--- src/rtl/ucode_pkg.sv ---
// Shared types and helpers for the microcode sequencer.
// Holds the state encoding, the default NOP word and the length-field extractor.
package ucode_pkg;

  typedef enum logic {StIdle = 1'b0, StSeq = 1'b1} state_e;

  localparam logic [63:0] NOP_DEFAULT = '0;

  // Length loads carry L in the low dw bits of the data word.
  function automatic logic [63:0] len_field(input logic [63:0] data, input int unsigned dw);
    logic [63:0] mask;
    mask = (64'd1 << dw) - 64'd1;
    return data & mask;
  endfunction

endpackage

--- src/rtl/ucode_seq_if.sv ---
// Decode-side bundle of the microcode sequencer: fetch/trap/control inputs, load port, issue outputs.
interface ucode_seq_if #(
  parameter int unsigned WIDTH = 32,
  parameter int unsigned RW    = 2,
  parameter int unsigned DW    = 3
);
  logic [WIDTH-1:0] fetch_inst;
  logic             trap_valid;
  logic [RW-1:0]    trap_id;
  logic             stall;
  logic             flush;
  logic             ld_we;
  logic             ld_len;
  logic [RW-1:0]    ld_rid;
  logic [DW-1:0]    ld_idx;
  logic [WIDTH-1:0] ld_data;
  logic [WIDTH-1:0] inst_out;
  logic             pc_ce;
  logic             busy;
  logic [DW-1:0]    uop_idx;
  logic             done;
  logic             err;

  modport master (
    output fetch_inst, trap_valid, trap_id, stall, flush,
    output ld_we, ld_len, ld_rid, ld_idx, ld_data,
    input  inst_out, pc_ce, busy, uop_idx, done, err
  );

  modport slave (
    input  fetch_inst, trap_valid, trap_id, stall, flush,
    input  ld_we, ld_len, ld_rid, ld_idx, ld_data,
    output inst_out, pc_ce, busy, uop_idx, done, err
  );
endinterface

--- src/rtl/ucode_store.sv ---
// Microcode word array and per-routine length registers.
// One synchronous write port, one asynchronous read port; contents are not reset.
module ucode_store
  import ucode_pkg::*;
#(
  parameter int unsigned WIDTH        = 32,
  parameter int unsigned NUM_ROUTINES = 4,
  parameter int unsigned DEPTH        = 8,
  parameter int unsigned RW           = $clog2(NUM_ROUTINES),
  parameter int unsigned DW           = $clog2(DEPTH)
) (
  input  logic             clk,
  input  logic             i_we,
  input  logic             i_len,
  input  logic [RW-1:0]    i_rid,
  input  logic [DW-1:0]    i_idx,
  input  logic [WIDTH-1:0] i_data,
  input  logic [RW-1:0]    i_rd_rid,
  input  logic [DW-1:0]    i_rd_idx,
  output logic [WIDTH-1:0] o_rd_word,
  output logic [DW-1:0]    o_rd_len
);

  logic [WIDTH-1:0] r_mem [NUM_ROUTINES][DEPTH];
  logic [DW-1:0]    r_len [NUM_ROUTINES];

  always_ff @(posedge clk) begin
    if (i_we) begin
      if (i_len) begin
        r_len[i_rid] <= DW'(len_field(64'(i_data), DW));
      end else begin
        r_mem[i_rid][i_idx] <= i_data;
      end
    end
  end

  assign o_rd_word = r_mem[i_rd_rid][i_rd_idx];
  assign o_rd_len  = r_len[i_rd_rid];

endmodule

--- src/rtl/ucode_seq.sv ---
// Microcode sequencer: on a trap, freezes the PC and issues the stored words of the
// selected routine one per non-stalled cycle, then hands issue back to the fetch path.
module ucode_seq
  import ucode_pkg::*;
#(
  parameter int unsigned      WIDTH        = 32,
  parameter int unsigned      NUM_ROUTINES = 4,
  parameter int unsigned      DEPTH        = 8,
  parameter logic [WIDTH-1:0] NOP_WORD     = NOP_DEFAULT[WIDTH-1:0]
) (
  input logic       clk,
  input logic       rst,
  ucode_seq_if.slave bus
);

  localparam int unsigned RW = $clog2(NUM_ROUTINES);
  localparam int unsigned DW = $clog2(DEPTH);

  state_e        r_state;
  logic [RW-1:0] r_rid;
  logic [DW-1:0] r_idx;
  logic          r_err;

  logic             w_trigger;
  logic             w_ld_ok;
  logic [WIDTH-1:0] w_word;
  logic [DW-1:0]    w_len;

  assign w_trigger = (r_state == StIdle) && bus.trap_valid && !bus.stall && !bus.flush;
  // Loads may only land while idle and not in the cycle that starts a routine.
  assign w_ld_ok   = bus.ld_we && (r_state == StIdle) && !w_trigger;

  ucode_store #(
    .WIDTH        (WIDTH),
    .NUM_ROUTINES (NUM_ROUTINES),
    .DEPTH        (DEPTH),
    .RW           (RW),
    .DW           (DW)
  ) u_store (
    .clk       (clk),
    .i_we      (w_ld_ok),
    .i_len     (bus.ld_len),
    .i_rid     (bus.ld_rid),
    .i_idx     (bus.ld_idx),
    .i_data    (bus.ld_data),
    .i_rd_rid  (r_rid),
    .i_rd_idx  (r_idx),
    .o_rd_word (w_word),
    .o_rd_len  (w_len)
  );

  always_ff @(posedge clk or negedge rst) begin
    if (!rst) begin
      r_state <= StIdle;
      r_rid   <= '0;
      r_idx   <= '0;
      r_err   <= 1'b0;
    end else begin
      r_err <= (bus.ld_we && !w_ld_ok) || ((r_state == StSeq) && bus.trap_valid);
      unique case (r_state)
        StIdle: begin
          if (w_trigger) begin
            r_rid   <= bus.trap_id;
            r_idx   <= '0;
            r_state <= StSeq;
          end
        end
        StSeq: begin
          if (bus.flush) begin
            r_idx   <= '0;
            r_state <= StIdle;
          end else if (!bus.stall) begin
            if (r_idx == w_len) begin
              r_idx   <= '0;
              r_state <= StIdle;
            end else begin
              r_idx <= r_idx + DW'(1);
            end
          end
        end
        default: r_state <= StIdle;
      endcase
    end
  end

  always_comb begin
    bus.inst_out = bus.fetch_inst;
    bus.pc_ce    = !bus.stall;
    bus.busy     = 1'b0;
    bus.uop_idx  = '0;
    bus.done     = 1'b0;
    if (r_state == StSeq) begin
      bus.inst_out = bus.flush ? NOP_WORD : w_word;
      bus.pc_ce    = 1'b0;
      bus.busy     = 1'b1;
      bus.uop_idx  = r_idx;
      bus.done     = !bus.flush && !bus.stall && (r_idx == w_len);
    end
  end

  assign bus.err = r_err;

endmodule

--- src/flat_wrapper.sv ---
// flat-port wrapper written by rule: the top's interface ports become plain ports
module ucode_seq_flat import ucode_pkg::*;
#(
  parameter int unsigned      WIDTH        = 32,
  parameter int unsigned      NUM_ROUTINES = 4,
  parameter int unsigned      DEPTH        = 8,
  parameter logic [WIDTH-1:0] NOP_WORD     = NOP_DEFAULT[WIDTH-1:0]
)
  (clk, rst, bus_fetch_inst, bus_trap_valid, bus_trap_id, bus_stall, bus_flush, bus_ld_we, bus_ld_len, bus_ld_rid, bus_ld_idx, bus_ld_data, bus_inst_out, bus_pc_ce, bus_busy, bus_uop_idx, bus_done, bus_err);
  ucode_seq_if #(.WIDTH(WIDTH), .RW((2)), .DW((3))) bus_i ();
  input logic clk;
  input logic rst;
  input wire logic [$bits(bus_i.fetch_inst)-1:0] bus_fetch_inst;
  input wire logic [$bits(bus_i.trap_valid)-1:0] bus_trap_valid;
  input wire logic [$bits(bus_i.trap_id)-1:0] bus_trap_id;
  input wire logic [$bits(bus_i.stall)-1:0] bus_stall;
  input wire logic [$bits(bus_i.flush)-1:0] bus_flush;
  input wire logic [$bits(bus_i.ld_we)-1:0] bus_ld_we;
  input wire logic [$bits(bus_i.ld_len)-1:0] bus_ld_len;
  input wire logic [$bits(bus_i.ld_rid)-1:0] bus_ld_rid;
  input wire logic [$bits(bus_i.ld_idx)-1:0] bus_ld_idx;
  input wire logic [$bits(bus_i.ld_data)-1:0] bus_ld_data;
  output wire logic [$bits(bus_i.inst_out)-1:0] bus_inst_out;
  output wire logic [$bits(bus_i.pc_ce)-1:0] bus_pc_ce;
  output wire logic [$bits(bus_i.busy)-1:0] bus_busy;
  output wire logic [$bits(bus_i.uop_idx)-1:0] bus_uop_idx;
  output wire logic [$bits(bus_i.done)-1:0] bus_done;
  output wire logic [$bits(bus_i.err)-1:0] bus_err;
  assign bus_i.fetch_inst = bus_fetch_inst;
  assign bus_i.trap_valid = bus_trap_valid;
  assign bus_i.trap_id = bus_trap_id;
  assign bus_i.stall = bus_stall;
  assign bus_i.flush = bus_flush;
  assign bus_i.ld_we = bus_ld_we;
  assign bus_i.ld_len = bus_ld_len;
  assign bus_i.ld_rid = bus_ld_rid;
  assign bus_i.ld_idx = bus_ld_idx;
  assign bus_i.ld_data = bus_ld_data;
  assign bus_inst_out = bus_i.inst_out;
  assign bus_pc_ce = bus_i.pc_ce;
  assign bus_busy = bus_i.busy;
  assign bus_uop_idx = bus_i.uop_idx;
  assign bus_done = bus_i.done;
  assign bus_err = bus_i.err;
  ucode_seq #(.WIDTH(WIDTH), .NUM_ROUTINES(NUM_ROUTINES), .DEPTH(DEPTH), .NOP_WORD(NOP_WORD)) u_core (.clk(clk), .rst(rst), .bus(bus_i));
endmodule
--- config.mk ---
export PLATFORM = asap7
export DESIGN_NAME = ucode_seq_flat
export DESIGN_NICKNAME = d
export VERILOG_FILES = /design/src/rtl/ucode_pkg.sv /design/src/rtl/ucode_seq_if.sv /design/src/rtl/ucode_store.sv /design/src/rtl/ucode_seq.sv /design/src/flat_wrapper.sv
export SDC_FILE = /design/constraint.sdc
export NUM_CORES = 1
export LEC_CHECK = 0
export BUFFER_PORTS_ARGS = -buffer_cell BUFx3_ASAP7_75t_R
export CAP_MARGIN = 20
export CORE_UTILIZATION = 30
export CORNER = WC
export CTS_CLUSTER_DIAMETER = 25
export CTS_CLUSTER_SIZE = 24
export DETAILED_ROUTE_END_ITERATION = 8
export PLACE_DENSITY = 0.58
export SLEW_MARGIN = 30
export SYNTH_ARGS = -nofsm -noshare
export SYNTH_HDL_FRONTEND = slang
export SYNTH_SLANG_ARGS = --single-unit
--- constraint.sdc ---
# times in ps, capacitances in fF
create_clock -name clk -period 460 [get_ports clk]
set_input_delay 0 -clock clk [delete_from_list [all_inputs] [get_ports clk]]
set_output_delay 0 -clock clk [all_outputs]
set_load 2 [all_outputs]
# Yosys cells after proc, flatten, opt, wreduce, memory -nomap -nowiden
# Memories as Yosys holds them, arrays and structs flattened.
# Index checks and enable logic that the tools add are counted.
# Widths: inputs -> output; s select.
# word_totals
reg_bits,7
mem_bits_rw,1036
in_bits,78
out_inout_bits,39
word_cells,60
memories,2
# classes
add_sub_neg,1
order_cmp,3
n_eq_ne,3
n_mux,27
bitwise_logic,3
reduce_logical,17
# mem_list
name,depth,word_bits,read_ports,rd_clocked_by_memory_dff,wr,line_no,rtl
u_core.u_store.r_mem,4,256,1,0,1,ucode_store.sv:24,logic [WIDTH-1:0] r_mem [NUM_ROUTINES][DEPTH];
u_core.u_store.r_len,4,3,1,0,1,ucode_store.sv:25,logic [DW-1:0] r_len [NUM_ROUTINES];
# ops
op,n
$mux 256,1
$mux 32,5
$bmux 32 s3,1
$demux 32 s3,1
$mux 3,5
$mux 1,12
$logic_and 1x1->1,10
$ge 4x4->1 const B,2
$not 3->4,2
$pmux 3 s2,1
$logic_not 1->1,4
$lt 4x1->1 const B,1
$reduce_and 2->1,2
$add 3x1->3 const B,1
$eq 3x3->1,1
$ne 3x3->1 const B,1
$ne 2x1->1 const B,1
$pmux 1 s2,1
$logic_or 1x1->1,1
$not 1->1,1

# Depth between registers and ports, before layout
# Gate-level depths: netlist (run 1).
# logic_depth
word_depth,9
depth_mapped,11
depth_no_buf,6

# Cells and area by module
# A second synthesis (run 1) with hierarchy kept.
# unflattened
cells_unflattened,5606
area_unflattened_um2,703.441
# by_module_without_submodules
mod,instances,cells_each,area_each_um2,seq_area_each_um2
ucode_store,1,5513,691.952,302.098
ucode_seq,1,93,11.489,2.654

# Least setup slack after synthesis (run 1)
# No wires, ideal clock.
# synth_timing
path_type,reg2reg
startpoint,reg u_core.r_rid[0]
endpoint,reg u_core.r_state
setup_time_ps,11.2
t_arrival_ps,490.4
t_required_ps,448.8
setup_slack_ps,-41.6
path_stages_with_launch,10
path_buffers,4
period_less_slack_ps,501.6
path_cell_list,DFFASRHQNx1 BUFx6f BUFx12f BUFx4f OA211x2 OR3x1 AO22x1 OR3x1 OA211x2 BUFx2
# synth_via
elab_chain_cells,6
# synth_lines
element,line_no,rtl
from (decl),ucode_seq.sv:20,logic [RW-1:0] r_rid;
from (signal assigned),ucode_seq.sv:63,r_rid <= bus.trap_id;
$mem_v2 4x3,n/a,
$eq 3x3->1,ucode_seq.sv:73,if (r_idx == w_len) begin
$mux 1,ucode_seq.sv:73,
$mux 1,ucode_seq.sv:72,end else if (!bus.stall) begin
$mux 1,ucode_seq.sv:69,if (bus.flush) begin
$pmux 1 s2,ucode_seq.sv:60,unique case (r_state)
to (signal assigned),ucode_seq.sv:65,r_state <= StSeq;
to (signal assigned),ucode_seq.sv:71,r_state <= StIdle;
to (signal assigned),ucode_seq.sv:75,r_state <= StIdle;
to (decl),ucode_seq.sv:19,state_e r_state;
# Every way passes these cells.
# A chain may end at the register's enable or synchronous reset.

# Worst setup path in the final report (run 1)
# layout_timing
startpoint,reg u_core.r_rid[1]
endpoint,out bus_inst_out[23]
# layout_via
elab_chain_cells,6
# layout_lines
element,line_no,rtl
$mem_v2 4x256,n/a,
$bmux 32 s3,ucode_store.sv:37,assign o_rd_word = r_mem[i_rd_rid][i_rd_idx];
$mux 32 (implied by the code) (2 in series),ucode_store.sv:37,
$mux 32,ucode_seq.sv:93,bus.inst_out = bus.flush ? NOP_WORD : w_word;
$mux 32,ucode_seq.sv:92,if (r_state == StSeq) begin
to (decl),flat_wrapper.sv:23,output wire logic [$bits(bus_i.inst_out)-1:0] bus_inst_out;
# Every way passes these cells. The select of a mux whose other input is x is not followed.

==> results of run 1 <==
==> area by class of cell <==
cell class	count	area, um^2	area share
Multi-Input combinational cell	3655	346	0.429
Sequential cell	1043	305	0.378
Timing Repair Buffer	775	97.9	0.122
Inverter	481	21.3	0.0265
Clock buffer	53	21.1	0.0262
Tap cell	451	13.2	0.0163
Clock inverter	4	1.31	0.00163
Tie cell	7	0.306	0.000380
Timing Repair inverter	1	0.117	0.000145
==> sequential cells by signal, summed over array words and instances, names as in the netlist <==
register and count:
u_core.bus.err 1, u_core.r_idx 3, u_core.r_rid 2, u_core.r_state 1
u_core.u_store.r_len 12, u_core.u_store.r_mem 1024
==> worst max-delay path, stage by stage (launching register included) <==
cell and delay, ps:
DFFASRHQNx1 101, BUFx6f 46, BUFx6f 31, BUFx12f 29
OA211x2 80, OR3x1 45, AO32x1 58, OR4x1 61
OA211x2 62, BUFx6f 30
==> cell usage after synthesis (all sizes together) (17+ instances only) <==
library cell	number
OA211	480
OA21	208
OAI21	53
OR3	104
OR4	28
INV	481
AO32	22
OR5	27
NAND2	545
DFFHQN	1036
AND3	63
NOR2	955
AND2	54
OR2	52
AO221	17
AO21	1030
BUF	561
==> repair_timing <==
item / CTS / global route
cloned: 31 / 27
setup endpoints to repair: 988 / 1026
hold buffers: 118 / 14
setup buffers: 40 / 27
endpoints found under the hold margin: 1050 / 67
pin swaps: 28 / 24
==> per-stage QoR <==
stage                      util  TNS, ps  cells  worst slack [ps]  hold slack (ps)
after floorplan               -     -611   5746             -25.8            -28.2
after global placement    0.311   -16937   6128              -113             1.04
after detailed placement  0.311   -16869   6128              -112            0.735
after CTS                 0.331   -26055   6374              -239            0.160
after global routing      0.341   -49072   6470              -256             1.04
final                     0.341   -34271   6470              -237             4.37
==> power breakdown <==
part           switching, W  leakage, nW  internal [W]  total, W
Sequential         0.000294         3440       0.00275   0.00305
Combinational      0.000820         6480       0.00115   0.00198
Clock              0.000710          489      0.000830   0.00154
==> cell families (layout without fill, tap and decap cells) <==
group | Yosys count | count (layout) | share of synthesized area
DFF | 1043 | 1043 | 0.429
buffers and inverters | 1042 | 1314 | 0.0907
other | 1 | 7 | 0.0000615
xor gates and xnor gates | 1 | 1 | 0.000226
AOI/OAI and AO/OA | 1816 | 1816 | 0.252
and+or+nand+nor | 1837 | 1838 | 0.228
==> final timing paths <==
path                                         startpoint  slack, ps                           end
max in group asynchronous                           rst        391               u_core.r_rid[1]
setup / recovery                        u_core.r_rid[1]       -237              bus_inst_out[23]
setup reg to reg                        u_core.r_rid[0]       -137               u_core.r_idx[1]
hold / removal                           bus_ld_data[1]          4    u_core.u_store.r_len[2][1]
min in group asynchronous                           rst         28                u_core.bus.err
hold reg to reg            u_core.u_store.r_mem[0][105]         97  u_core.u_store.r_mem[0][105]
==> metal layers <==
layer	part of all wire	vias to the layer above	GRT usage
M1	-	19420	-
M2	0.40	29108	0.212
M3	0.49	2883	0.179
M4	0.093	263	0.0179
M5	0.018	0	0.0104
M6	0	0	0
M7	0	-	0
==> results_dict.tcl, run 1 <==
set metrics [dict create \
    status "complete, but fails checks" \
    failed_checks "setup timing" \
    clock-sinks 1043 \
    slew_headroom 0.339 \
    first_pass_iters 4 \
    clk_path_buf_depth 3 \
    cp-start-kind "flop" \
    synth_area_um2 711 \
    drcViolationCount 0 \
    wirelength_mm 19.9 \
    crit_fanout 46 \
    grt_pass1_wl_mm 27.3 \
    dieArea_um2 2570 \
    end_kind "output port" \
    diodes 0 \
    synthToLayoutAreaGrowth_pct 13.3 \
    antenna_left 0 \
    timing.final.crit_share 1.51 \
    grt-ovfl-total 0 \
    core_area_um2 2360 \
    nNetsFinal 6091 \
    htree_levels 2 \
    postSynthCellCount 5740 \
    setup_viol 1010 \
    hold_viol 0 \
    tritoncts "done" \
    cp.required_ps 460 \
    dieHeight_um 50.7 \
    die_w_um 50.7 \
    design_area_um2 806 \
    finClkSkew_ps 13.3 \
    grtUsageTotal 0.0866 \
    final_common_cell "DFFHQNx1" \
    cts_buffers 49 \
    synth_ff_type "DFFHQNx1" \
    grt_setup_unrepaired "yes" \
    rows 180 \
    viasPerCell 7.99 \
    p_leak_nw 10400 \
    num_vias 51674 \
    m2_length_mm 8.06 \
    synthTopCellsByArea "DFFHQNx1 42%, AO21x1 13%, NOR2x1 12%" \
    fin_crit_ps 697 \
    synth_top_area_cell "DFFHQNx1" \
    clock_latency_ps 132 \
    drv_cap 0 \
    avgSynthCellArea_um2 0.124 \
    ys_seq_area_frac 0.429 \
    dr_wl_m4_mm 1.85 \
    post_dp_cell_area_um2 734 \
    hold_path_class "in2reg" \
    drive_above_1_share 0.280 \
    slew_viol_final 0 \
    ioPinCount 117 \
    port_buffers 116 \
    layout_common_cells "1036 x DFFHQNx1, 1029 x AO21x1, 941 x NOR2x1, 534 x NAND2x1, 480 x OA211x2" \
    p_total_w 0.00657 \
    drt-wirelength-per-cell_um 3.08 \
    yosys_warnings 1 \
    yosysUniqueCellTypes 33 \
    post-dp-hpwl_mm 12.4 \
    setup_ws_ps -237 \
    synthArstFlopShare 0.00671 \
    power_density_nw_per_um2 8150 \
    tightest_slew_ps 212 \
    first_iter_violations 1026 \
    holdPathStages 5 \
    worstRegToRegCells 12 \
    n_fill_cell 10537 \
    gp_congestion 0.568 \
    critPathArrivalTime_ps 697 \
    wl_m3_mm 9.67 \
    grt_max_degree 47 \
    cts_root_buffer "BUFx16f" \
    path_clk_slew_ps 24 \
    max_freq_ghz 1.44 \
    vdd_drop_max_mv 3.93 \
    crit_type "reg2out" \
    yosysTopAreaCellShare 0.425 \
    synth-seq-cells 1043 \
    initial_core_util 0.301 \
    grt_pass1_vias 43341 \
]
(Power assumes the default switching activity.)
==> run 2: changes to the inputs <==
Settings changed: SYNTH_HIERARCHICAL set to 1, SYNTH_MINIMUM_KEEP_SIZE set to 0.
==> run 2 against run 1 <==
The flow still finishes with violations (setup timing); sequential power barely moved; setup slack lost 19 ps; largest power group unchanged; synthesized cell count down 2.3%; highest routed layer is now M6; clock-buffer cell count stayed put; final cell count decreased by 1.0%; critical path type unchanged; core utilization is 1.4 points higher.
==> results_dict.tcl, run 2 <==
set metrics [dict create \
    ioPinCount 117 \
    htree_levels 2 \
    viasPerCell 8.01 \
    clock_latency_ps 128 \
    reg_top3 "u_core/u_store/r_mem (1024), u_core/u_store/r_len (12), u_core/r_idx (3)" \
    gp_congestion 0.564 \
    yosysUniqueCellTypes 31 \
    drt-wirelength-per-cell_um 3.13 \
    cp-start-kind "flop" \
    cts_buffers 49 \
    wirelength_mm 20.0 \
    synthArstFlopShare 0.00671 \
    die_w_um 50.4 \
    cp.required_ps 460 \
    cp_cell_sequence "INVx6 -> INVx5 -> BUFx10 -> OA211x2 -> OR3x1 -> AO33x2 -> AO221x1 -> AO22x2 -> BUFx6f" \
    max_freq_ghz 1.40 \
    combPwrFrac 0.292 \
    largest-register "u_core/u_store/r_mem" \
    netlist_top_cells_count "1036 x DFFHQNx1, 922 x AO21x1, 793 x NOR2x1" \
    grt_max_degree 50 \
    first_iter_violations 1399 \
    yosys_warnings 34 \
    dieHeight_um 50.4 \
    swShare 0.277 \
    crit_type "reg2out" \
    slowest_delay_ps 118 \
    synthTopCellsByArea "DFFHQNx1 43%, AO21x1 11%, NOR2x1 9.9%" \
    antenna_left 0 \
    dieArea_um2 2540 \
    port_buffers 116 \
    fin_cells 6405 \
    clock-sinks 1043 \
    power_density_nw_per_um2 7860 \
    cts_root_buffer "BUFx16f" \
    postSynthCellCount 5606 \
    cpLargestDelayFamily "compound AO/OA/AOI/OAI gates" \
    slew_viol_final 0 \
    p_int_w 0.00470 \
    grt_pass1_vias 43490 \
    crit_fanout 34 \
    synth_top_area_cell "DFFHQNx1" \
    fin_crit_ps 716 \
    path_clk_slew_ps 24 \
    tritoncts "done" \
    p_leak_nw 11400 \
    tightest_slew_ps 219 \
    failed_checks "setup timing" \
    critPathSlowestCell "DFFASRHQNx1" \
    diodes 0 \
    synth_area_um2 703 \
    synth_ff_type "DFFHQNx1" \
    final_common_cell "DFFHQNx1" \
    num_vias 51289 \
    seq_power_share 0.470 \
    nNetsFinal 6031 \
    timing.rr.start "u_core/r_state" \
    drv_cap 0 \
    core_area_um2 2340 \
    drive_above_1_share 0.339 \
    synth-seq-cells 1043 \
    clk_path_buf_depth 3 \
    hold_viol 0 \
    grtUsageTotal 0.0854 \
    pwr-share-clk 0.239 \
    setup_ws_ps -256 \
    grt-ovfl-total 0 \
    drcViolationCount 0 \
    grt_pass1_wl_mm 27.0 \
    worst-path-buf-inv 4 \
    timing.final.crit_share 1.56 \
    finClkSkew_ps 14.9 \
    rows 179 \
    m2_usage 0.211 \
    ys_seq_area_frac 0.433 \
    layout_common_cells "1036 x DFFHQNx1, 922 x AO21x1, 592 x NAND2x1, 529 x INVx1, 516 x OA211x2" \
    status "complete, but fails checks" \
    hold_path_class "in2reg" \
    m4_usage 0.0177 \
    yosysTopAreaCellShare 0.429 \
    ff2ff_setup_slack_ps -128 \
    synthToLayoutAreaGrowth_pct 17.9 \
    synth.most_common_cell "DFFHQNx1" \
    end_kind "output port" \
    vdd_drop_max_mv 6.49 \
    first_pass_iters 4 \
    top_usage_layer "M2" \
    cp-startpoint "u_core/r_idx[0]" \
    grt_setup_unrepaired "yes" \
    initial_core_util 0.301 \
    use_m3 0.176 \
    holdCritStartpoint "bus_ld_data[10]" \
    placed_cells 6029 \
    largest_register_ffs 1024 \
    slew_headroom 0.315 \
    setup_viol 1068 \
    avgSynthCellArea_um2 0.125 \
    setup-tns-final_ps -101098 \
    p_sw_w 0.00181 \
    post-dp-hpwl_mm 12.1 \
    critPathArrivalTime_ps 716 \
]
==> run 2: changes by cell type after synthesis, moves of 52 or more <==
cell / delta
AND3x1: +75
AO21x1: -108
BUFx2: -120
BUFx3: +52
INVx1: +54
NAND2x1: +105
NOR2x1: -162
OA21x2: -77
OAI21x1: -52
==> run 2: cell type report <==
cell class | instances | area [um^2]
clock buffers | 53 | 21.9
clock inverters | 2 | 0.554
fillers | 10300 | 1510
repair buffers | 822 | 111
tie cells | 7 | 0.306
inverters | 538 | 23.9
multi-input cells | 3492 | 354
well taps | 448 | 13.1
flip-flops and latches | 1043 | 305
==> run 2: cells by family after synthesis <==
group	Yosys count	synth area share
buf+inv	1070	0.0969
other cells	1	0.0000622
simple gates	1823	0.231
flops	1043	0.433
xor+xnor	3	0.000725
compound gates	1666	0.239
==> run 2: metal layers <==
layer | up-vias | wire (um) | part of all wire
M1 | 19238 | - | -
M2 | 28972 | 8140 | 0.41
M3 | 2848 | 9680 | 0.48
M4 | 227 | 1880 | 0.094
M5 | 4 | 323 | 0.016
M6 | 0 | 4 | 0.00020
M7 | - | 0 | 0
==> run 2: final timing paths <==
check                      depth (start not counted)                            to
min reg2reg                                        2  u_core/u_store/r_mem[1][146]
min in group asynchronous                          8                u_core/bus.err
max reg2reg                                       12   u_core/u_store/r_mem[3][39]
min                                                5  u_core/u_store/r_mem[2][234]
max                                                9              bus_inst_out[15]
max in group asynchronous                          8               u_core/r_rid[1]
==> run 2: power by group through the flow <==
stage          Clock (W)  Sequential [W]  Combinational, W
6_report         0.00156         0.00306           0.00190
5_1_grt          0.00162         0.00308           0.00198
4_1_cts          0.00156         0.00305           0.00180
3_5_place_dp           0         0.00311           0.00167
3_3_place_gp           0         0.00311           0.00166
2_1_floorplan          0         0.00309           0.00150
==> run 2: worst reg2reg max path, delay by kind of cell (launching register included) <==
family / cells / stage delay, ps
buffers and inverters: 6 / 204
flip-flops: 1 / 96
AND/OR/NAND/NOR: 5 / 238
AO/OA/AOI/OAI: 1 / 36
==> run 2: metrics by stage <==
step                      instance area (um^2)  power [W]  utilization  hold WS, ps  worst slack (ps)
after floorplan                            741    0.00458            -        -28.2             -93.7
after global placement                     743    0.00477        0.318        -1.35              -141
after detailed placement                   743    0.00478        0.318        -1.16              -139
after CTS                                  793    0.00641        0.339         1.13              -258
after global routing                       829    0.00669        0.355         1.68              -270
final                                      829    0.00652        0.355         10.1              -256
==> run 2: repair_timing <==
item / 4_1_cts / 5_1_grt
hold buffers: 119 / 12
hold endpoints to repair: 1050 / 56
setup endpoints to repair: 1061 / 1073
cloned: 31 / 61
gates resized for setup: 247 / 378
pin swaps: 28 / 67
setup buffers: 27 / 53
